Note: the PDK is modified. The flow below ran on ASAP7 with modified .lib files, in which the cells' delays, pin capacitances and power were randomly rescaled. The results are therefore not those of the original ASAP7. The other PDK files (.lef, .gds, wire RC) are unchanged.

--- config.mk ---
export PLATFORM = asap7
export DESIGN_NAME = iic_init_seq_flat
export DESIGN_NICKNAME = d
export VERILOG_FILES = /design/src/rtl/iic_init_seq_if.sv /design/src/rtl/iic_init_seq.sv /design/src/flat_wrapper.sv
export SDC_FILE = /design/constraint.sdc
export NUM_CORES = 1
export LEC_CHECK = 0
export ABC_AREA = 1
export ABC_CLOCK_PERIOD_IN_PS = 750
export BC_NLDM_LIB_FILES = /design/modified/asap7sc7p5t_AO_RVT_FF_nldm_211120.lib /design/modified/asap7sc7p5t_INVBUF_RVT_FF_nldm_220122.lib /design/modified/asap7sc7p5t_OA_RVT_FF_nldm_211120.lib /design/modified/asap7sc7p5t_SIMPLE_RVT_FF_nldm_211120.lib /design/modified/asap7sc7p5t_SEQ_RVT_FF_nldm_220123.lib
export BUFFER_PORTS_ARGS = -buffer_cell BUFx4_ASAP7_75t_R
export CAP_MARGIN = 20
export CORE_AREA = 1 1 10.4 19.9
export CORNER = BC
export CTS_CLUSTER_SIZE = 20
export DETAILED_ROUTE_END_ITERATION = 10
export DIE_AREA = 0 0 11.4 20.9
export HOLD_SLACK_MARGIN = 10.0
export PLACE_DENSITY = 0.83
export SYNTH_ARGS = -nofsm -noshare
export SYNTH_HDL_FRONTEND = slang
export SYNTH_SLANG_ARGS = --single-unit
export TNS_END_PERCENT = 20
--- constraint.sdc ---
# times in ps, capacitances in fF
create_clock -name clk_i -period 750 [get_ports clk_i]
set_clock_uncertainty 15 [all_clocks]
set_input_delay 150 -clock clk_i [delete_from_list [all_inputs] [get_ports clk_i]]
set_output_delay 150 -clock clk_i [all_outputs]
set_load 1 [all_outputs]
--- src/rtl/iic_init_seq_if.sv ---
// Command/response link between the init sequencer (master side) and the IIC
// byte-transaction engine (slave side).
interface iic_init_seq_if;
  logic       send;
  logic       wr;
  logic [6:0] slv_addr;
  logic [7:0] reg_addr;
  logic [7:0] data;
  logic       busy;
  logic [7:0] rd_data;

  modport master (output send, wr, slv_addr, reg_addr, data, input busy, rd_data);
  modport slave  (input send, wr, slv_addr, reg_addr, data, output busy, rd_data);
endinterface

--- src/rtl/iic_init_seq.sv ---
// Table-driven IIC register-initialisation sequencer: one write per ROM entry.
// Optional readback verification of every write: define IIC_INIT_READBACK_EN.
module iic_init_seq #(
  parameter int         AW         = 6,
  parameter logic [6:0] SLV_ADDR   = 7'h3C,
  parameter int         PWR_DLY    = 1000,
  parameter bit         AUTO_START = 1'b1,
  parameter int         GAP_CYC    = 250,
  parameter int         DLY_UNIT   = 5000,
  parameter int         BUSY_TO    = 64
) (
  input  logic           clk_i,
  input  logic           rst_i,
  input  logic           start_i,
  output logic [AW-1:0]  tbl_addr_o,
  input  logic [15:0]    tbl_data_i,
  iic_init_seq_if.master iic,
  output logic           busy_o,
  output logic           done_o,
  output logic           err_o,
  output logic [AW-1:0]  err_idx_o
);

  localparam logic [31:0] PWR_LAST   = 32'(PWR_DLY - 1);
  localparam logic [31:0] GAP_LAST   = 32'(GAP_CYC - 1);
  localparam logic [31:0] BUSY_LAST  = 32'(BUSY_TO - 1);
  localparam logic [31:0] DLY_UNIT_W = 32'(DLY_UNIT);

  typedef enum logic [3:0] {
    S_PWR_WAIT, S_IDLE, S_FETCH, S_LATCH, S_SEND, S_WAIT_BUSY, S_WAIT_DONE,
`ifdef IIC_INIT_READBACK_EN
    S_RB_SEND, S_RB_WAIT_BUSY, S_RB_WAIT_DONE, S_CHECK,
`endif
    S_GAP, S_DELAY, S_NEXT, S_DONE, S_ERROR
  } state_t;

  state_t        state, state_next;
  logic [AW-1:0] idx;
  logic [31:0]   cnt;
  logic [31:0]   dly_prod;
  logic          tbl_end, tbl_dly, cnt_run;

  assign tbl_end    = (tbl_data_i == 16'hFFFF);
  assign tbl_dly    = (tbl_data_i[15:8] == 8'hFE);
  assign dly_prod   = 32'(tbl_data_i[7:0]) * DLY_UNIT_W;
  assign tbl_addr_o = idx;
  assign busy_o     = !(state == S_PWR_WAIT || state == S_IDLE);

`ifdef IIC_INIT_READBACK_EN
  assign iic.send = (state == S_SEND) || (state == S_RB_SEND);
  assign cnt_run  = (state == S_PWR_WAIT) || (state == S_WAIT_BUSY) ||
                    (state == S_RB_WAIT_BUSY) || (state == S_GAP);
`else
  assign iic.send = (state == S_SEND);
  assign cnt_run  = (state == S_PWR_WAIT) || (state == S_WAIT_BUSY) || (state == S_GAP);
`endif

  // NOTE: clocked blocks use non-blocking assignments so every flop samples pre-edge values.
  always_ff @(posedge clk_i or posedge rst_i) begin
    if (rst_i) state <= S_PWR_WAIT;
    else       state <= state_next;
  end

  always_comb begin
    // NOTE: default first, so no branch leaves state_next unassigned and no latch is inferred.
    state_next = state;
    unique case (state)
      S_PWR_WAIT: begin
        if (start_i)              state_next = S_FETCH;
        else if (cnt >= PWR_LAST) state_next = AUTO_START ? S_FETCH : S_IDLE;
      end
      S_IDLE:      if (start_i) state_next = S_FETCH;
      S_FETCH:     state_next = S_LATCH;
      S_LATCH: begin
        if (tbl_end)      state_next = S_DONE;
        else if (tbl_dly) state_next = (dly_prod == '0) ? S_NEXT : S_DELAY;
        else              state_next = S_SEND;
      end
      S_SEND:      state_next = S_WAIT_BUSY;
      S_WAIT_BUSY: begin
        if (iic.busy)              state_next = S_WAIT_DONE;
        else if (cnt >= BUSY_LAST) state_next = S_ERROR;
      end
`ifdef IIC_INIT_READBACK_EN
      S_WAIT_DONE:    if (!iic.busy) state_next = S_RB_SEND;
      S_RB_SEND:      state_next = S_RB_WAIT_BUSY;
      S_RB_WAIT_BUSY: begin
        if (iic.busy)              state_next = S_RB_WAIT_DONE;
        else if (cnt >= BUSY_LAST) state_next = S_ERROR;
      end
      S_RB_WAIT_DONE: if (!iic.busy) state_next = S_CHECK;
      S_CHECK:        state_next = (iic.rd_data != iic.data) ? S_ERROR : S_GAP;
`else
      S_WAIT_DONE:    if (!iic.busy) state_next = S_GAP;
`endif
      S_GAP:       if (cnt >= GAP_LAST) state_next = S_NEXT;
      S_DELAY:     if (cnt <= 32'd1) state_next = S_NEXT;
      // The last table slot ends the run instead of wrapping back to entry 0.
      S_NEXT:      state_next = (idx == '1) ? S_DONE : S_FETCH;
      S_DONE:      state_next = S_IDLE;
      S_ERROR:     state_next = S_IDLE;
      default:     state_next = S_PWR_WAIT;
    endcase
  end

  always_ff @(posedge clk_i or posedge rst_i) begin
    if (rst_i) begin
      idx          <= '0;
      cnt          <= '0;
      iic.wr       <= 1'b1;
      iic.slv_addr <= SLV_ADDR;
      iic.reg_addr <= '0;
      iic.data     <= '0;
      done_o       <= 1'b0;
      err_o        <= 1'b0;
      err_idx_o    <= '0;
    end else begin
      // One shared counter: cleared on every state change, loaded for delays.
      if (state_next != state) cnt <= (state_next == S_DELAY) ? dly_prod : '0;
      else if (state == S_DELAY) cnt <= cnt - 32'd1;
      else if (cnt_run) cnt <= cnt + 32'd1;

      if (start_i && !busy_o) begin
        idx       <= '0;
        done_o    <= 1'b0;
        err_o     <= 1'b0;
        err_idx_o <= '0;
      end

      if (state == S_LATCH && !tbl_end && !tbl_dly) begin
        iic.wr       <= 1'b1;
        iic.reg_addr <= tbl_data_i[15:8];
        iic.data     <= tbl_data_i[7:0];
      end
`ifdef IIC_INIT_READBACK_EN
      if (state == S_WAIT_DONE && !iic.busy) iic.wr <= 1'b0;
`endif
      if (state == S_NEXT && idx != '1) idx <= idx + 1'b1;
      if (state == S_DONE) done_o <= 1'b1;
      if (state == S_ERROR) begin
        err_o     <= 1'b1;
        err_idx_o <= idx;
      end
    end
  end

endmodule

--- src/flat_wrapper.sv ---
// flat-port wrapper written by rule: the top's interface ports become plain ports
module iic_init_seq_flat 
#(
  parameter int         AW         = 6,
  parameter logic [6:0] SLV_ADDR   = 7'h3C,
  parameter int         PWR_DLY    = 1000,
  parameter bit         AUTO_START = 1'b1,
  parameter int         GAP_CYC    = 250,
  parameter int         DLY_UNIT   = 5000,
  parameter int         BUSY_TO    = 64
)
  (clk_i, rst_i, start_i, tbl_addr_o, tbl_data_i, busy_o, done_o, err_o, err_idx_o, iic_send, iic_wr, iic_slv_addr, iic_reg_addr, iic_data, iic_busy, iic_rd_data);
  iic_init_seq_if iic_i ();
  input  logic clk_i;
  input  logic rst_i;
  input  logic start_i;
  output logic [AW-1:0] tbl_addr_o;
  input  logic [15:0] tbl_data_i;
  output logic busy_o;
  output logic done_o;
  output logic err_o;
  output logic [AW-1:0] err_idx_o;
  output wire logic [$bits(iic_i.send)-1:0] iic_send;
  output wire logic [$bits(iic_i.wr)-1:0] iic_wr;
  output wire logic [$bits(iic_i.slv_addr)-1:0] iic_slv_addr;
  output wire logic [$bits(iic_i.reg_addr)-1:0] iic_reg_addr;
  output wire logic [$bits(iic_i.data)-1:0] iic_data;
  input wire logic [$bits(iic_i.busy)-1:0] iic_busy;
  input wire logic [$bits(iic_i.rd_data)-1:0] iic_rd_data;
  assign iic_send = iic_i.send;
  assign iic_wr = iic_i.wr;
  assign iic_slv_addr = iic_i.slv_addr;
  assign iic_reg_addr = iic_i.reg_addr;
  assign iic_data = iic_i.data;
  assign iic_i.busy = iic_busy;
  assign iic_i.rd_data = iic_rd_data;
  iic_init_seq #(.AW(AW), .SLV_ADDR(SLV_ADDR), .PWR_DLY(PWR_DLY), .AUTO_START(AUTO_START), .GAP_CYC(GAP_CYC), .DLY_UNIT(DLY_UNIT), .BUSY_TO(BUSY_TO)) u_core (.clk_i(clk_i), .rst_i(rst_i), .start_i(start_i), .tbl_addr_o(tbl_addr_o), .tbl_data_i(tbl_data_i), .iic(iic_i), .busy_o(busy_o), .done_o(done_o), .err_o(err_o), .err_idx_o(err_idx_o));
endmodule
--- asap7_excerpts/config.mk ---
# Excerpt of asap7/config.mk
# A value set with ?= is a default, which the design's own settings replace.
export DONT_USE_CELLS          = *x1p*_ASAP7* *xp*_ASAP7*
export DONT_USE_CELLS          += SDF* ICG*
export PLACE_DENSITY ?= 0.60
export MIN_ROUTING_LAYER       ?= M2
export MIN_CLK_ROUTING_LAYER   ?= M4
export MAX_ROUTING_LAYER       ?= M7
--- asap7_excerpts/tech.lef ---
# Excerpt of asap7/lef/asap7_tech_1x_201209.lef
LAYER M1
  TYPE ROUTING ;
  DIRECTION VERTICAL ;
  PITCH 0.036 ;
  WIDTH 0.018 ;
END M1
LAYER M2
  TYPE ROUTING ;
  DIRECTION HORIZONTAL ;
  WIDTH 0.018 ;
  PITCH 0.045 0.036 ;
END M2
LAYER M3
  TYPE ROUTING ;
  DIRECTION VERTICAL ;
  PITCH 0.036 ;
  WIDTH 0.018 ;
END M3
LAYER M4
  TYPE ROUTING ;
  DIRECTION HORIZONTAL ;
  PITCH 0.048 ;
  WIDTH 0.024 ;
END M4
LAYER M5
  TYPE ROUTING ;
  DIRECTION VERTICAL ;
  PITCH 0.048 ;
  WIDTH 0.024 ;
END M5
LAYER M6
  TYPE ROUTING ;
  DIRECTION HORIZONTAL ;
  PITCH 0.064 ;
  WIDTH 0.032 ;
END M6
LAYER M7
  TYPE ROUTING ;
  DIRECTION VERTICAL ;
  PITCH 0.064 ;
  WIDTH 0.032 ;
  TYPE ROUTING ;
  DIRECTION VERTICAL ;
END M7
# Excerpt of asap7/lef/asap7sc7p5t_28_R_1x_220121a.lef
SITE asap7sc7p5t
  CLASS CORE ;
  SIZE 0.054 BY 0.270 ;
END asap7sc7p5t
--- asap7_excerpts/setRC.tcl ---
# Excerpt of asap7/setRC.tcl
# kohm/um and fF/um, for estimates until the routed wires are extracted.
set_layer_rc -layer M2 -resistance 4.62311E-02 -capacitance 1.84542E-01
set_layer_rc -layer M3 -resistance 3.63251E-02 -capacitance 1.53955E-01
set_layer_rc -layer M4 -resistance 2.03083E-02 -capacitance 1.89434E-01
set_layer_rc -layer M5 -resistance 1.93005E-02 -capacitance 1.71593E-01
set_layer_rc -layer M6 -resistance 1.18619E-02 -capacitance 1.76146E-01
set_layer_rc -layer M7 -resistance 1.25311E-02 -capacitance 1.47030E-01
set_wire_rc -signal -resistance 3.23151E-02 -capacitance 1.73323E-01
set_wire_rc -clock -resistance 5.13971E-02 -capacitance 1.44549E-01
--- asap7_excerpts/modified/cells.lib ---
/* modified .lib (not the original values) */
/* An excerpt, not the whole library; the values are the modified ones that the flow read. It holds,
   for a selection of cell families, the type with the most total area after synthesis (run 1). It
   also covers part of the worst setup path after synthesis (run 1). Delay tables are given for some
   arcs of that path, cut to the rows and columns near its slews and loads. Of an arc's conditions,
   only those that set its delay on the path are kept. The other tables are samples, cut to their
   first index points. Units and nominal conditions, the same in each file, are given once. Other
   cells, attributes and tables are omitted. */
/* /design/modified/asap7sc7p5t_AO_RVT_FF_nldm_211120.lib (modified) */
library (asap7sc7p5t_AO_RVT_FF_nldm_211120) {
  delay_model : table_lookup;
  capacitive_load_unit (1,ff);
  leakage_power_unit : "1pW";
  time_unit : "1ps";
  voltage_unit : "1V";
  nom_voltage : 0.77;
  lu_table_template (delay_template_7x7_x1) {
    variable_1 : input_net_transition;
    variable_2 : total_output_net_capacitance;
  }
  power_lut_template (power_template_7x7_x1) {
    variable_1 : input_transition_time;
    variable_2 : total_output_net_capacitance;
  }
  cell (AOI21x1_ASAP7_75t_R) {
    area : 0.11664;
    leakage_power () {
      value : 44.4359;
    }
    pin (Y) {
      direction : output;
      function : "(!A1 * !B) + (!A2 * !B)";
      timing () {
        related_pin : "A2";
        timing_sense : negative_unate;
        timing_type : combinational;
        cell_rise (delay_template_7x7_x1) {
          index_1 ("5, 10, 20");
          index_2 ("0.36, 0.72, 1.44");
          values ( \
            "7.21475, 8.25779, 10.2874", \
            "8.46445, 9.56525, 11.6225", \
            "10.2405, 11.5371, 13.914" \
          );
        }
      }
      internal_power () {
        related_pin : "B";
        when : "(!A1 * !A2)";
        rise_power (power_template_7x7_x1) {
          index_1 ("5, 10");
          index_2 ("0.36, 0.72");
          values ( \
            "0.19488, 0.197749", \
            "0.1916, 0.193192" \
          );
        }
      }
    }
    pin (A1) {
      direction : input;
      capacitance : 1.09102;
      rise_capacitance : 1.07649;
      fall_capacitance : 1.09102;
    }
    pin (A2) {
      direction : input;
      capacitance : 0.958998;
      rise_capacitance : 0.958179;
      fall_capacitance : 0.958998;
    }
    pin (B) {
      direction : input;
      capacitance : 1.09263;
      rise_capacitance : 1.09263;
      fall_capacitance : 1.09043;
    }
  }
}
/* /design/modified/asap7sc7p5t_INVBUF_RVT_FF_nldm_220122.lib (modified) */
library (asap7sc7p5t_INVBUF_RVT_FF_nldm_211120) {
  lu_table_template (delay_template_7x7_x1) {
    variable_1 : input_net_transition;
    variable_2 : total_output_net_capacitance;
  }
  cell (BUFx2_ASAP7_75t_R) {
    area : 0.0729;
    leakage_power () {
      value : 44.3591;
    }
    pin (Y) {
      direction : output;
      function : "A";
    }
    pin (A) {
      direction : input;
      capacitance : 0.657828;
      rise_capacitance : 0.657828;
      fall_capacitance : 0.657445;
    }
  }
  cell (BUFx6f_ASAP7_75t_R) {
    area : 0.1458;
    pin (Y) {
      direction : output;
      function : "A";
      timing () {
        related_pin : "A";
        timing_sense : positive_unate;
        timing_type : combinational;
        cell_rise (delay_template_7x7_x1) {
          index_1 ("10, 20");
          index_2 ("5.76, 11.52, 23.04, 46.08");
          values ( \
            "13.4341, 16.1423, 21.1578, 30.8531", \
            "15.8101, 18.53, 23.5759, 33.291" \
          );
        }
      }
    }
    pin (A) {
      direction : input;
      capacitance : 1.5198;
      rise_capacitance : 1.5198;
      fall_capacitance : 1.51577;
    }
  }
  cell (INVx1_ASAP7_75t_R) {
    area : 0.04374;
    leakage_power () {
      value : 15.3296;
    }
    pin (Y) {
      direction : output;
      function : "!A";
    }
    pin (A) {
      direction : input;
      capacitance : 0.615344;
      rise_capacitance : 0.61531;
      fall_capacitance : 0.615344;
    }
  }
  cell (INVx4_ASAP7_75t_R) {
    area : 0.08748;
    pin (Y) {
      direction : output;
      function : "!A";
      timing () {
        related_pin : "A";
        timing_sense : negative_unate;
        timing_type : combinational;
        cell_rise (delay_template_7x7_x1) {
          index_1 ("40, 80, 160");
          index_2 ("2.88, 5.76, 11.52");
          values ( \
            "12.197, 16.5451, 23.3813", \
            "16.3478, 22.286, 31.3586", \
            "22.5255, 30.2809, 42.5473" \
          );
        }
      }
    }
    pin (A) {
      direction : input;
      capacitance : 2.33397;
      rise_capacitance : 2.33397;
      fall_capacitance : 2.33065;
    }
  }
}
/* /design/modified/asap7sc7p5t_OA_RVT_FF_nldm_211120.lib (modified) */
library (asap7sc7p5t_OA_RVT_FF_nldm_211120) {
  lu_table_template (delay_template_7x7_x1) {
    variable_1 : input_net_transition;
    variable_2 : total_output_net_capacitance;
  }
  cell (OA21x2_ASAP7_75t_R) {
    area : 0.10206;
    leakage_power () {
      value : 114.841;
    }
    pin (Y) {
      direction : output;
      function : "(A1 * B) + (A2 * B)";
    }
    pin (A1) {
      direction : input;
      capacitance : 0.562705;
      rise_capacitance : 0.555209;
      fall_capacitance : 0.562705;
    }
    pin (A2) {
      direction : input;
      capacitance : 0.590126;
      rise_capacitance : 0.590126;
      fall_capacitance : 0.590063;
    }
    pin (B) {
      direction : input;
      capacitance : 0.579052;
      rise_capacitance : 0.579052;
      fall_capacitance : 0.572619;
    }
  }
  cell (OAI21x1_ASAP7_75t_R) {
    area : 0.11664;
    pin (Y) {
      direction : output;
      function : "(!A1 * !A2) + (!B)";
      timing () {
        related_pin : "A2";
        timing_sense : negative_unate;
        timing_type : combinational;
        cell_fall (delay_template_7x7_x1) {
          index_1 ("20, 40, 80");
          index_2 ("5.76, 11.52");
          values ( \
            "27.4899, 43.7816", \
            "32.4142, 49.6344", \
            "39.855, 59.4643" \
          );
        }
      }
    }
    pin (A1) {
      direction : input;
      capacitance : 1.12768;
      rise_capacitance : 1.12768;
      fall_capacitance : 1.11468;
    }
    pin (A2) {
      direction : input;
      capacitance : 0.981817;
      rise_capacitance : 0.980625;
      fall_capacitance : 0.981817;
    }
    pin (B) {
      direction : input;
      capacitance : 1.25479;
      rise_capacitance : 1.25423;
      fall_capacitance : 1.25479;
    }
  }
}
/* /design/modified/asap7sc7p5t_SIMPLE_RVT_FF_nldm_211120.lib (modified) */
library (asap7sc7p5t_SIMPLE_RVT_FF_nldm_250407) {
  lu_table_template (delay_template_7x7) {
    variable_1 : input_net_transition;
    variable_2 : total_output_net_capacitance;
  }
  power_lut_template (power_template_7x7) {
    variable_1 : input_transition_time;
    variable_2 : total_output_net_capacitance;
  }
  cell (AND3x1_ASAP7_75t_R) {
    area : 0.08748;
    cell_leakage_power : 38.6894;
    leakage_power () {
      value : 38.6894;
    }
    pin (Y) {
      direction : output;
      function : "(A * B * C)";
    }
    pin (A) {
      direction : input;
      capacitance : 0.75132;
      rise_capacitance : 0.750285;
      fall_capacitance : 0.75132;
    }
    pin (B) {
      direction : input;
      capacitance : 0.704314;
      rise_capacitance : 0.704314;
      fall_capacitance : 0.691467;
    }
    pin (C) {
      direction : input;
      capacitance : 0.74223;
      rise_capacitance : 0.74223;
      fall_capacitance : 0.7285;
    }
  }
  cell (AND4x1_ASAP7_75t_R) {
    area : 0.10206;
    pin (Y) {
      direction : output;
      function : "(A * B * C * D)";
      timing () {
        related_pin : "B";
        timing_sense : positive_unate;
        timing_type : combinational;
        cell_rise (delay_template_7x7) {
          index_1 ("5, 10, 20");
          index_2 ("0.72, 1.44");
          values ( \
            "21.3519, 24.3897", \
            "22.3105, 25.3407", \
            "24.3776, 27.4013" \
          );
        }
      }
    }
    pin (A) {
      direction : input;
      capacitance : 0.756228;
      rise_capacitance : 0.754846;
      fall_capacitance : 0.756228;
    }
    pin (B) {
      direction : input;
      capacitance : 0.705938;
      rise_capacitance : 0.705938;
      fall_capacitance : 0.693813;
    }
    pin (C) {
      direction : input;
      capacitance : 0.703928;
      rise_capacitance : 0.703928;
      fall_capacitance : 0.690727;
    }
    pin (D) {
      direction : input;
      capacitance : 0.724564;
      rise_capacitance : 0.724564;
      fall_capacitance : 0.710525;
    }
  }
  cell (FAx1_ASAP7_75t_R) {
    area : 0.20412;
    cell_leakage_power : 107.618;
    leakage_power () {
      value : 107.618;
    }
    pin (CON) {
      direction : output;
      function : "(!A * !B) + (!A * !CI) + (!B * !CI)";
    }
    pin (SN) {
      direction : output;
      function : "(A * B * !CI) + (A * !B * CI) + (!A * B * CI) + (!A * !B * !CI)";
      timing () {
        related_pin : "B";
        timing_sense : positive_unate;
        timing_type : combinational;
        when : "(!A * CI)";
        cell_fall (delay_template_7x7) {
          index_1 ("10, 20");
          index_2 ("1.44, 2.88, 5.76");
          values ( \
            "42.0672, 62.6928, 103.241", \
            "45.455, 66.1412, 106.754" \
          );
        }
      }
    }
    pin (A) {
      direction : input;
      capacitance : 2.06371;
      rise_capacitance : 2.06371;
      fall_capacitance : 2.06181;
    }
    pin (B) {
      direction : input;
      capacitance : 2.2644;
      rise_capacitance : 2.2611;
      fall_capacitance : 2.2644;
    }
    pin (CI) {
      direction : input;
      capacitance : 1.6678;
      rise_capacitance : 1.66553;
      fall_capacitance : 1.6678;
    }
  }
  cell (NAND2x1_ASAP7_75t_R) {
    area : 0.08748;
    cell_leakage_power : 53.3066;
    leakage_power () {
      value : 53.3066;
    }
    pin (Y) {
      direction : output;
      function : "(!A) + (!B)";
      internal_power () {
        related_pin : "B";
        rise_power (power_template_7x7) {
          index_1 ("5, 10");
          index_2 ("0.72, 1.44");
          values ( \
            "0.160575, 0.17556", \
            "0.146454, 0.159455" \
          );
        }
      }
    }
    pin (A) {
      direction : input;
      capacitance : 1.11135;
      rise_capacitance : 1.11135;
      fall_capacitance : 1.07667;
    }
    pin (B) {
      direction : input;
      capacitance : 1.11297;
      rise_capacitance : 1.11131;
      fall_capacitance : 1.11297;
    }
  }
  cell (NAND2x2_ASAP7_75t_R) {
    area : 0.1458;
    pin (Y) {
      direction : output;
      function : "(!A) + (!B)";
      timing () {
        related_pin : "B";
        timing_sense : negative_unate;
        timing_type : combinational;
        cell_rise (delay_template_7x7) {
          index_1 ("10, 20, 40");
          index_2 ("2.88, 5.76, 11.52");
          values ( \
            "10.544, 14.7541, 22.9297", \
            "13.613, 18.2889, 26.4915", \
            "17.9582, 24.0957, 33.7097" \
          );
        }
      }
    }
    pin (A) {
      direction : input;
      capacitance : 2.16206;
      rise_capacitance : 2.16206;
      fall_capacitance : 2.09728;
    }
    pin (B) {
      direction : input;
      capacitance : 2.28841;
      rise_capacitance : 2.28449;
      fall_capacitance : 2.28841;
    }
  }
  cell (NOR2x1_ASAP7_75t_R) {
    area : 0.08748;
    cell_leakage_power : 31.1936;
    leakage_power () {
      value : 31.1936;
    }
    pin (Y) {
      direction : output;
      function : "(!A * !B)";
      timing () {
        related_pin : "B";
        timing_sense : negative_unate;
        timing_type : combinational;
        cell_rise (delay_template_7x7) {
          index_1 ("5, 10");
          index_2 ("1.44, 2.88, 5.76");
          values ( \
            "8.72892, 12.8921, 21.0636", \
            "10.3731, 14.5703, 22.7723" \
          );
        }
      }
    }
    pin (A) {
      direction : input;
      capacitance : 1.48164;
      rise_capacitance : 1.43174;
      fall_capacitance : 1.48164;
    }
    pin (B) {
      direction : input;
      capacitance : 1.5017;
      rise_capacitance : 1.5017;
      fall_capacitance : 1.49903;
    }
  }
  cell (OR2x2_ASAP7_75t_R) {
    area : 0.08748;
    cell_leakage_power : 88.6432;
    leakage_power () {
      value : 88.6432;
    }
    pin (Y) {
      direction : output;
      function : "(A) + (B)";
      timing () {
        related_pin : "A";
        timing_sense : positive_unate;
        timing_type : combinational;
        cell_rise (delay_template_7x7) {
          index_1 ("5, 10, 20");
          index_2 ("1.44, 2.88");
          values ( \
            "15.2836, 17.8037", \
            "16.9535, 19.4672", \
            "20.1009, 22.6145" \
          );
        }
      }
    }
    pin (A) {
      direction : input;
      capacitance : 0.551154;
      rise_capacitance : 0.539051;
      fall_capacitance : 0.551154;
    }
    pin (B) {
      direction : input;
      capacitance : 0.54916;
      rise_capacitance : 0.54916;
      fall_capacitance : 0.548612;
    }
  }
  cell (TIEHIx1_ASAP7_75t_R) {
    area : 0.04374;
    cell_leakage_power : 0.683228;
    leakage_power () {
      value : 0.683228;
    }
    pin (H) {
      direction : output;
      function : "1";
    }
  }
  cell (XOR2x2_ASAP7_75t_R) {
    area : 0.16038;
    cell_leakage_power : 97.7864;
    leakage_power () {
      value : 97.7864;
    }
    pin (Y) {
      direction : output;
      function : "(A * !B) + (!A * B)";
      timing () {
        related_pin : "A";
        timing_sense : non_unate;
        timing_type : combinational;
        cell_rise (delay_template_7x7) {
          index_1 ("5, 10, 20");
          index_2 ("1.44, 2.88");
          values ( \
            "37.3187, 41.4953", \
            "39.6893, 43.8726", \
            "43.812, 47.9988" \
          );
        }
      }
    }
    pin (A) {
      direction : input;
      capacitance : 1.33441;
      rise_capacitance : 1.23108;
      fall_capacitance : 1.33441;
    }
    pin (B) {
      direction : input;
      capacitance : 1.44953;
      rise_capacitance : 1.44953;
      fall_capacitance : 1.44077;
    }
  }
}
/* /design/modified/asap7sc7p5t_SEQ_RVT_FF_nldm_220123.lib (modified) */
library (asap7sc7p5t_SEQ_RVT_FF_nldm_220123) {
  lu_table_template (delay_template_7x7) {
    variable_1 : input_net_transition;
    variable_2 : total_output_net_capacitance;
  }
  power_lut_template (passive_power_template_7x1) {
    variable_1 : input_transition_time;
  }
  cell (DFFASRHQNx1_ASAP7_75t_R) {
    area : 0.37908;
    leakage_power () {
      value : 106.776;
    }
    pin (QN) {
      direction : output;
      function : "IQN";
      timing () {
        related_pin : "CLK";
        timing_sense : non_unate;
        timing_type : rising_edge;
        cell_rise (delay_template_7x7) {
          index_1 ("5, 10, 20");
          index_2 ("0.72, 1.44, 2.88");
          values ( \
            "52.4603, 57.4756, 65.7537", \
            "54.6118, 59.6414, 67.9234", \
            "58.4569, 63.4871, 71.7684" \
          );
        }
      }
    }
    pin (CLK) {
      direction : input;
      capacitance : 0.452837;
      rise_capacitance : 0.452837;
      fall_capacitance : 0.452662;
      internal_power () {
        when : "(!D * !RESETN * !SETN * !QN)";
        rise_power (passive_power_template_7x1) {
          index_1 ("5, 10");
          values ( \
            "0.291015, 0.286804" \
          );
        }
      }
    }
    pin (D) {
      direction : input;
      capacitance : 0.561086;
      rise_capacitance : 0.561086;
      fall_capacitance : 0.55846;
    }
    pin (RESETN) {
      direction : input;
      capacitance : 0.722618;
      rise_capacitance : 0.722618;
      fall_capacitance : 0.720273;
    }
    pin (SETN) {
      direction : input;
      capacitance : 1.04801;
      rise_capacitance : 1.0459;
      fall_capacitance : 1.04801;
    }
    ff (IQN,IQNN) {
      clear : "!SETN";
      clocked_on : "CLK";
      next_state : "!D";
      preset : "!RESETN";
    }
  }
}
The following results are with the modified .lib, not the original.
== The excerpt's cells in the synthesized netlist (run 1) ==
Instances and area
  DFFASRHQNx1: count 66, total area 25.019 um^2
  NAND2x1: count 132, total area 11.547 um^2
  AOI21x1: count 97, total area 11.314 um^2
  INVx1: count 161, total area 7.042 um^2
  NOR2x1: count 67, total area 5.861 um^2
  AND3x1: count 63, total area 5.511 um^2
  XOR2x2: count 29, total area 4.651 um^2
  OA21x2: count 22, total area 2.245 um^2
  NAND2x2: count 15, total area 2.187 um^2
  BUFx2: count 28, total area 2.041 um^2
  OAI21x1: count 17, total area 1.983 um^2
  AND4x1: count 14, total area 1.429 um^2
  FAx1: count 7, total area 1.429 um^2
  OR2x2: count 11, total area 0.962 um^2
  BUFx6f: count 4, total area 0.583 um^2
  INVx4: count 2, total area 0.175 um^2
  TIEHIx1: count 1, total area 0.044 um^2
  types not in the excerpt (27): count 197, total area 22.657 um^2
  total: count 933, total area 106.682 um^2

== Worst setup path after synthesis (run 1), arc by arc ==
OpenSTA, ideal clock, no wires.
Start of the path
  path type: input to register
  arrival at the input port: 150.0 ps
Arcs
  BUFx4f: timing arc A -> Y, edge in and out rise -> rise, input slew 0.0 ps, output load 12.10 fF, cell delay 16.4 ps
  INVx2: timing arc A -> Y, edge in and out rise -> fall, input slew 19.6 ps, output load 7.01 fF, cell delay 17.1 ps
  FAx1: timing arc B -> CON, edge in and out fall -> rise, input slew 22.8 ps, output load 2.84 fF, cell delay 36.1 ps
  FAx1: timing arc CON -> SN, edge in and out rise -> fall, input slew 55.4 ps, output load 1.69 fF, cell delay 24.0 ps
  INVx1: timing arc A -> Y, edge in and out fall -> rise, input slew 37.5 ps, output load 2.74 fF, cell delay 22.2 ps
  FAx1: timing arc CI -> SN, edge in and out rise -> fall, input slew 27.7 ps, output load 2.76 fF, cell delay 67.6 ps
  AND2x2: timing arc B -> Y, edge in and out fall -> fall, input slew 53.3 ps, output load 1.50 fF, cell delay 27.2 ps
  NOR2x1: timing arc B -> Y, edge in and out fall -> rise, input slew 9.4 ps, output load 1.73 fF, cell delay 11.0 ps
  INVx1: timing arc A -> Y, edge in and out rise -> fall, input slew 17.7 ps, output load 2.26 fF, cell delay 13.1 ps
  FAx1: timing arc B -> SN, edge in and out fall -> fall, input slew 16.6 ps, output load 1.69 fF, cell delay 47.9 ps
  INVx1: timing arc A -> Y, edge in and out fall -> rise, input slew 39.1 ps, output load 0.72 fF, cell delay 12.6 ps
  AND4x1: timing arc D -> Y, edge in and out rise -> rise, input slew 15.0 ps, output load 0.71 fF, cell delay 23.7 ps
  AND4x1: timing arc B -> Y, edge in and out rise -> rise, input slew 11.2 ps, output load 1.11 fF, cell delay 24.2 ps
  NAND2x1: timing arc B -> Y, edge in and out rise -> fall, input slew 13.6 ps, output load 2.17 fF, cell delay 10.9 ps
  AOI21x1: timing arc A1 -> Y, edge in and out fall -> rise, input slew 14.8 ps, output load 1.09 fF, cell delay 10.8 ps
  AOI21x1: timing arc B -> Y, edge in and out rise -> fall, input slew 15.7 ps, output load 2.29 fF, cell delay 12.2 ps
  NAND2x2: timing arc B -> Y, edge in and out fall -> rise, input slew 23.5 ps, output load 4.62 fF, cell delay 17.4 ps
  OAI21x1: timing arc A2 -> Y, edge in and out rise -> fall, input slew 21.1 ps, output load 7.26 fF, cell delay 32.0 ps
  INVx4: timing arc A -> Y, edge in and out fall -> rise, input slew 52.9 ps, output load 3.74 fF, cell delay 15.0 ps
  BUFx6f: timing arc A -> Y, edge in and out rise -> rise, input slew 18.3 ps, output load 12.42 fF, cell delay 18.5 ps
  OAI21x1: timing arc B -> Y, edge in and out rise -> fall, input slew 14.9 ps, output load 0.96 fF, cell delay 13.2 ps
  AOI21x1: timing arc A2 -> Y, edge in and out fall -> rise, input slew 15.7 ps, output load 0.56 fF, cell delay 10.1 ps
At the end point
  arrival time: 633.5 ps
  required time: 713.6 ps
  slack: 80.1 ps

The following results are with the modified .lib, not the original.
==> metrics, run 1 <==
Reg clk slew, reported paths 17 ps; Die W 11.4 µm; Worst-Margin Slew 245 ps; cell row count 69; max incr delay on CP 73 ps; initial DRC count 122; fillers 1006; Core Region 174 µm²; Mapped Area 107 µm²; slowest CP cell FAx1; register area share after synthesis 23.5%; Synth cell types 44; Req. time, crit path 760 ps; cell count after synthesis 933; TritonCTS clock tree done; worst skew pair latency 46 ps; CTS Sinks 66; fmax 1.48 GHz; TNS Setup 0 ps; final core area utilization 67.4%; final-stage net count 1056; Ys Warns 1; Die Y 20.9 µm; Worst EP arrival 687 ps; crit path cell chain BUFx4 -> INVx2 -> FAx1 -> INVx1 -> FAx1 -> AND2x2 -> NOR2x1 -> INVx1 -> FAx1 -> INVx1 -> AND4x1 -> AND4x1 -> NAND2x1 -> AOI21x1 -> AOI21x1 -> NAND2x2 -> NOR2x2 -> NAND2x1 -> INVx2 -> AOI22x1; drt total wl 2.08 mm; # port buffers 51; max cap viols 0; clk buf depth 2; share of cells above drive strength 1 20.9%; via density per instance 6.53; Initial Utilization 61.3%; H-Tree Depth 3; Slew headroom 23.5%; Placed Area 115 µm²; final period utilization 90.3%; CTS buffer count 9; post-route ant nets 0; CP max FO 10; Die ar. 238 µm²; Ports 68; Setup crit end kind flop; Post-Syn Area per Cell 0.114 µm²; Crit Path Category input port to flop; PwrDens 7790 mW/mm²; commonest cells in the netlist INVx1, NAND2x1, AOI21x1; global-route wire length before repair 3.46 mm; Fin. Hold Viols 0; top-count cell post-synth INVx1; Area contributors post-synth DFFASRHQNx1, NAND2x1, AOI21x1; flops & latches, synth 66; FFs w/ async S/R, synth 100%; root buffer cell BUFx4; status completed; Final Cell Area 117 µm²; Final Slew Violations 0; leakage 42.0 nW; Residual DRC 0; ANT cells 0; DRT Pass-1 Iters 4; HP Class flop to flop; post-CTS setup buffers 0; Placer Congestion 0.576; minimum clock period 677 ps; Finish-stage setup viols 0; vias in the first global route 7616; Total Routing Usage GR 11.0%; Post-CTS Resized 0; Layout area overhead 9.88%; Power, Total 0.000913 W; Startpoint Class input port; pin count of the biggest net entering global routing 67; RSZ-0062 raised after global routing false; area share of the largest cell type after synthesis 23.5%; VDD IR max 3650 µV; average wire per standard cell 1.78 µm; GRT Residual Overflow 0; via count 7601; cell taking the most area after synthesis DFFASRHQNx1; Most used DFF post-synth DFFASRHQNx1; hold_buf cts 0; hpwl dp 1.71 mm
[layout by cell type (no fill, tap or decap), types with 5 or more instances in the layout]
cell         netlist  routed
AO21x1            38      38
NOR2x2             5       5
NAND3x1           27      27
AO32x1            14      14
INVx3              5       6
OR2x2             11      11
AOI22x1           12      12
FAx1               7       7
NOR2x1            67      67
OAI21x1           17      17
NAND2x1          132     132
INVx1            161     160
TIEHIx1            1      71
AND3x1            63      63
AND4x1            14      14
INVx2             10      11
AND2x2            30      30
OR4x1              5       5
XOR2x2            29      29
BUFx4              0      60
AOI21x1           97      97
NAND2x2           15      15
OA21x2            22      22
DFFASRHQNx1       66      66
[final timing paths]
path / startpoint / to / slack [ps] / cells past startpoint
max: tbl_data_i[3] / u_core.cnt[3] / 73 / 20
min: u_core.err_idx_o[5] / u_core.err_idx_o[5] / 45 / 2
max reg2reg: u_core.state[1] / u_core.cnt[14] / 239 / 17
min reg2reg: u_core.err_idx_o[5] / u_core.err_idx_o[5] / 45 / 2
max in group asynchronous: rst_i / u_core.cnt[21] / 544 / 2
min in group asynchronous: rst_i / u_core.cnt[1] / 129 / 2
[registers in the layout (all words and copies together) (netlist names)]
name	count
u_core.iic.reg_addr	8
u_core.iic.data	8
u_core.cnt	32
u_core.tbl_addr_o	6
u_core.done_o	1
u_core.err_o	1
u_core.err_idx_o	6
u_core.state	4
[where the power goes]
group / switching (W) / internal, W
Combinational: 0.000452 / 0.000175
Clock: 0.0000533 / 0.0000294
Sequential: 0.0000566 / 0.000146
Total: 0.000562 / 0.000351
[kinds of logic after synthesis]
group                    count (synthesis)  share of synthesized area (%)
AND/OR/NAND/NOR                        383                           35.4
buffers and inverters                  228                           11.8
AO/OA/AOI/OAI                          211                           22.6
flip-flops                              66                           23.5
XOR/XNOR                                33                           4.97
adder cells (fa/ha/maj)                 10                           1.71
other                                    2                         0.0820
[per-layer routing]
layer  routed length [µm]  track usage, %  part of all wire (%)  up-vias
M1                      -               -                     -     3075
M2                    587            17.7                    28     4160
M3                   1310            29.0                    63      293
M4                     87            1.57                   4.2       73
M5                     90            3.95                   4.3        0
M6                      0               0                     0        0
M7                      0               0                     0        -
[per-stage QoR]
| stage | setup slack (ps) | hold slack, ps | instances |
|---|---|---|---|
| after floorplan | 80.1 | 45.8 | 1005 |
| after global placement | 32.9 | 44.2 | 1148 |
| after detailed placement | 26.4 | 44.5 | 1148 |
| after CTS | 73.4 | 44.5 | 1164 |
| after global routing | 46.3 | 45.8 | 1164 |
| final | 72.7 | 44.5 | 1164 |
[critical path: cells and delay by family]
| family | cells | cell delay (ps) |
|---|---|---|
| AOI/OAI and AO/OA | 3 | 43 |
| adders and majority gates | 3 | 185 |
| buffers and inverters | 6 | 127 |
| and+or+nand+nor | 8 | 171 |
[layout make-up]
type                       count  area [µm²]  share of cell area [%]
clock buffer                  11        1.47                    1.26
clock inverter                 5       0.671                   0.572
inverter                     180        8.40                    7.16
multi-input combinational    637        69.0                    58.9
sequential                    66        25.0                    21.3
tap                          138        4.02                    3.43
tie                           74        3.24                    2.76
timing repair buffer          53        5.38                    4.59
Power figures use the tool's default switching activity.
==> run 2: changes to the inputs <==
--- a/config.mk
+++ b/config.mk
@@ -10,13 +10,13 @@
 export BC_NLDM_LIB_FILES = /design/modified/asap7sc7p5t_AO_RVT_FF_nldm_211120.lib /design/modified/asap7sc7p5t_INVBUF_RVT_FF_nldm_220122.lib /design/modified/asap7sc7p5t_OA_RVT_FF_nldm_211120.lib /design/modified/asap7sc7p5t_SIMPLE_RVT_FF_nldm_211120.lib /design/modified/asap7sc7p5t_SEQ_RVT_FF_nldm_220123.lib
 export BUFFER_PORTS_ARGS = -buffer_cell BUFx4_ASAP7_75t_R
 export CAP_MARGIN = 20
-export CORE_AREA = 1 1 10.4 19.9
+export CORE_AREA = 1 1 13.3 25.7
 export CORNER = BC
 export CTS_CLUSTER_SIZE = 20
 export DETAILED_ROUTE_END_ITERATION = 10
-export DIE_AREA = 0 0 11.4 20.9
+export DIE_AREA = 0 0 14.3 26.7
 export HOLD_SLACK_MARGIN = 10.0
-export PLACE_DENSITY = 0.83
+export SETUP_SLACK_MARGIN = 5.0
 export SYNTH_ARGS = -nofsm -noshare
 export SYNTH_HDL_FRONTEND = slang
 export SYNTH_SLANG_ARGS = --single-unit
The following results are with the modified .lib, not the original.
==> run 2 against run 1 <==
  * Final cell count is 3.9% higher
  * Via count is 2.6% higher
  * Die area is 60% higher
==> metrics, run 2 (synthesis results as in run 1) <==
Slew headroom 28.0% (+4.5 points); final period utilization 93.6% (+3.3 points); hold_buf cts 0 (unchanged); pin count of the biggest net entering global routing 67 (unchanged); FF-to-FF End u_core.cnt[14]; post-route ant nets 0 (unchanged); Top Registers u_core.cnt: 32 flops, u_core.iic.data: 8 flops, u_core.iic.reg_addr: 8 flops; hold path depth 2 (unchanged); Req. time, crit path 752 ps (-8 ps); vias in the first global route 7530 (-1.1%); # port buffers 51 (unchanged); GR M4 Demand/Resource 1.64% (+0.073 points); CTS Sinks 66 (unchanged); average wire per standard cell 1.81 µm (+1.5%); reg2reg start u_core.state[1]; most common cell after layout, fill and taps aside INVx1; GRT Residual Overflow 0 (unchanged); VDD IR max 2050 µV (-44%); share of cells above drive strength 1 20.7% (-0.12 points); post-CTS setup buffers 0 (unchanged); Final Slew Violations 0 (unchanged); Layout area overhead 11.3%; Worst-Margin Slew 230 ps (-14.5 ps); Hold Path Sink u_core.err_idx_o[1]; Setup crit end kind flop; Hold Startpoint u_core.err_idx_o[1]; global-route wire length before repair 3.60 mm (+3.9%); worst skew pair latency 39 ps (-7 ps); M2 global-route usage 15.3% (-2.4 points); hpwl dp 1.71 mm (-0.22%); highest-count cells in the layout ignoring fill and taps INVx1, NAND2x1, AOI21x1; DRT Pass-1 Iters 3 (-1); cell row count 91 (+32%); fillers 1618 (+61%); initial DRC count 135 (+11%); GR Util M3 15.9% (-13 points); status completed; Startpoint Class input port; Post-CTS Resized 0 (unchanged); via count 7799 (+2.6%); RSZ-0062 raised after global routing false; via density per instance 6.45 (-1.2%); Multi-input gate area 69.0 µm² (unchanged); final-stage net count 1057 (+0.095%); M4 routed WL 133 µm (+53%); max cap viols 0 (unchanged); leakage 42.4 nW (+0.83%); Fin. Hold Viols 0 (unchanged); routed length on M3 1.17 mm (-11%); Initial Utilization 35.4% (-26 points); FF/Latch Area 25.0 µm² (unchanged); Total Routing Usage GR 7.23% (-3.8 points); Die ar. 382 µm² (+60%); PwrDens 7760 mW/mm² (-0.47%); Reg clk slew, reported paths 10 ps (-7 ps); HP Class flop to flop; FF-to-FF setup slack 232 ps (-7 ps); CP max FO 10 (unchanged); drt total wl 2.19 mm (+5.4%); H-Tree Depth 3 (unchanged); TNS Setup 0 ps (unchanged); CTS buffer count 9 (unchanged); Most flops, register u_core.cnt; Residual DRC 0 (unchanged); Routed M2 length 829 µm (+41%); ANT cells 0 (unchanged); global route hottest layer M3; minimum clock period 702 ps (+24.7 ps); clk buf depth 2 (unchanged); fmax 1.42 GHz (-3.5%); max reg flops 32 (unchanged); WHS 45.1 ps (+0.519 ps); Finish-stage setup viols 0 (unchanged); root buffer cell BUFx8; Crit Path Category input port to flop; Die Y 26.7 µm (+28%); TritonCTS clock tree done; Core Region 301 µm² (+73%); Power, Total 0.000921 W (+0.85%); Placer Congestion 0.550 (-4.6%); Ports 68 (unchanged); Die W 14.3 µm (+25%); Reg2Reg Depth 17 (unchanged); Worst EP arrival 704 ps (+17 ps)
run 2: cell types whose count changed in the layout (fill, tap and decap cells not counted), sizes merged:
cell / delta
INV: +1
CKINVDC: -1
BUF: +1
run 2: report_power, final:
part / internal (W) / switching [W] / leakage, nW
Sequential: 0.000147 / 0.0000570 / 3.98
Clock: 0.0000354 / 0.0000523 / 0.913
Combinational: 0.000176 / 0.000454 / 37.5
run 2: worst max-delay path, cell delays in order:
cell and delay [ps]:
BUFx4 22, INVx2 21, FAx1 65, INVx1 25
FAx1 74, AND2x2 31, NOR2x1 11, INVx1 13
FAx1 55, INVx1 15, AND4x1 25, AND4x1 24
NAND2x1 12, AOI21x1 12, AOI21x1 15, NAND2x2 19
NOR2x2 24, NAND2x1 25, INVx2 34, AOI22x1 17
run 2: area by class of cell:
cell class                      instances  area share, %
Multi-Input combinational cell        637           58.1
Sequential cell                        66           21.1
Inverter                              180           7.07
Timing Repair Buffer                   54           4.73
Tap cell                              182           4.47
Tie cell                               74           2.73
Clock buffer                           11           1.52
Clock inverter                          5          0.307
run 2: metal layers:
metal	vias to the layer above	share of wire [%]
M7	-	0
M6	0	0
M5	0	2.3
M4	42	6.1
M3	316	54
M2	4363	38
M1	3078	-
run 2: worst max-delay path by stage:
stage / start / slack, ps / cells after the start / end
floorplan: tbl_data_i[3] / 80 / 21 / u_core.cnt[16]
global placement: tbl_data_i[3] / 16 / 20 / u_core.cnt[11]
detailed placement: tbl_data_i[3] / 10 / 20 / u_core.cnt[3]
CTS: tbl_data_i[3] / 51 / 20 / u_core.cnt[12]
global route: tbl_data_i[3] / 19 / 20 / u_core.cnt[11]
finish: tbl_data_i[3] / 48 / 20 / u_core.cnt[12]
run 2: through the flow:
stage / setup WS [ps] / util (%) / cell area, µm² / cells
after floorplan: 80.1 / - / 110 / 1005
after global placement: 15.6 / 38.6 / 116 / 1192
after detailed placement: 9.71 / 38.6 / 116 / 1192
after CTS: 50.8 / 39.4 / 119 / 1208
after global routing: 19.0 / 39.4 / 119 / 1209
final: 48.0 / 39.4 / 119 / 1209
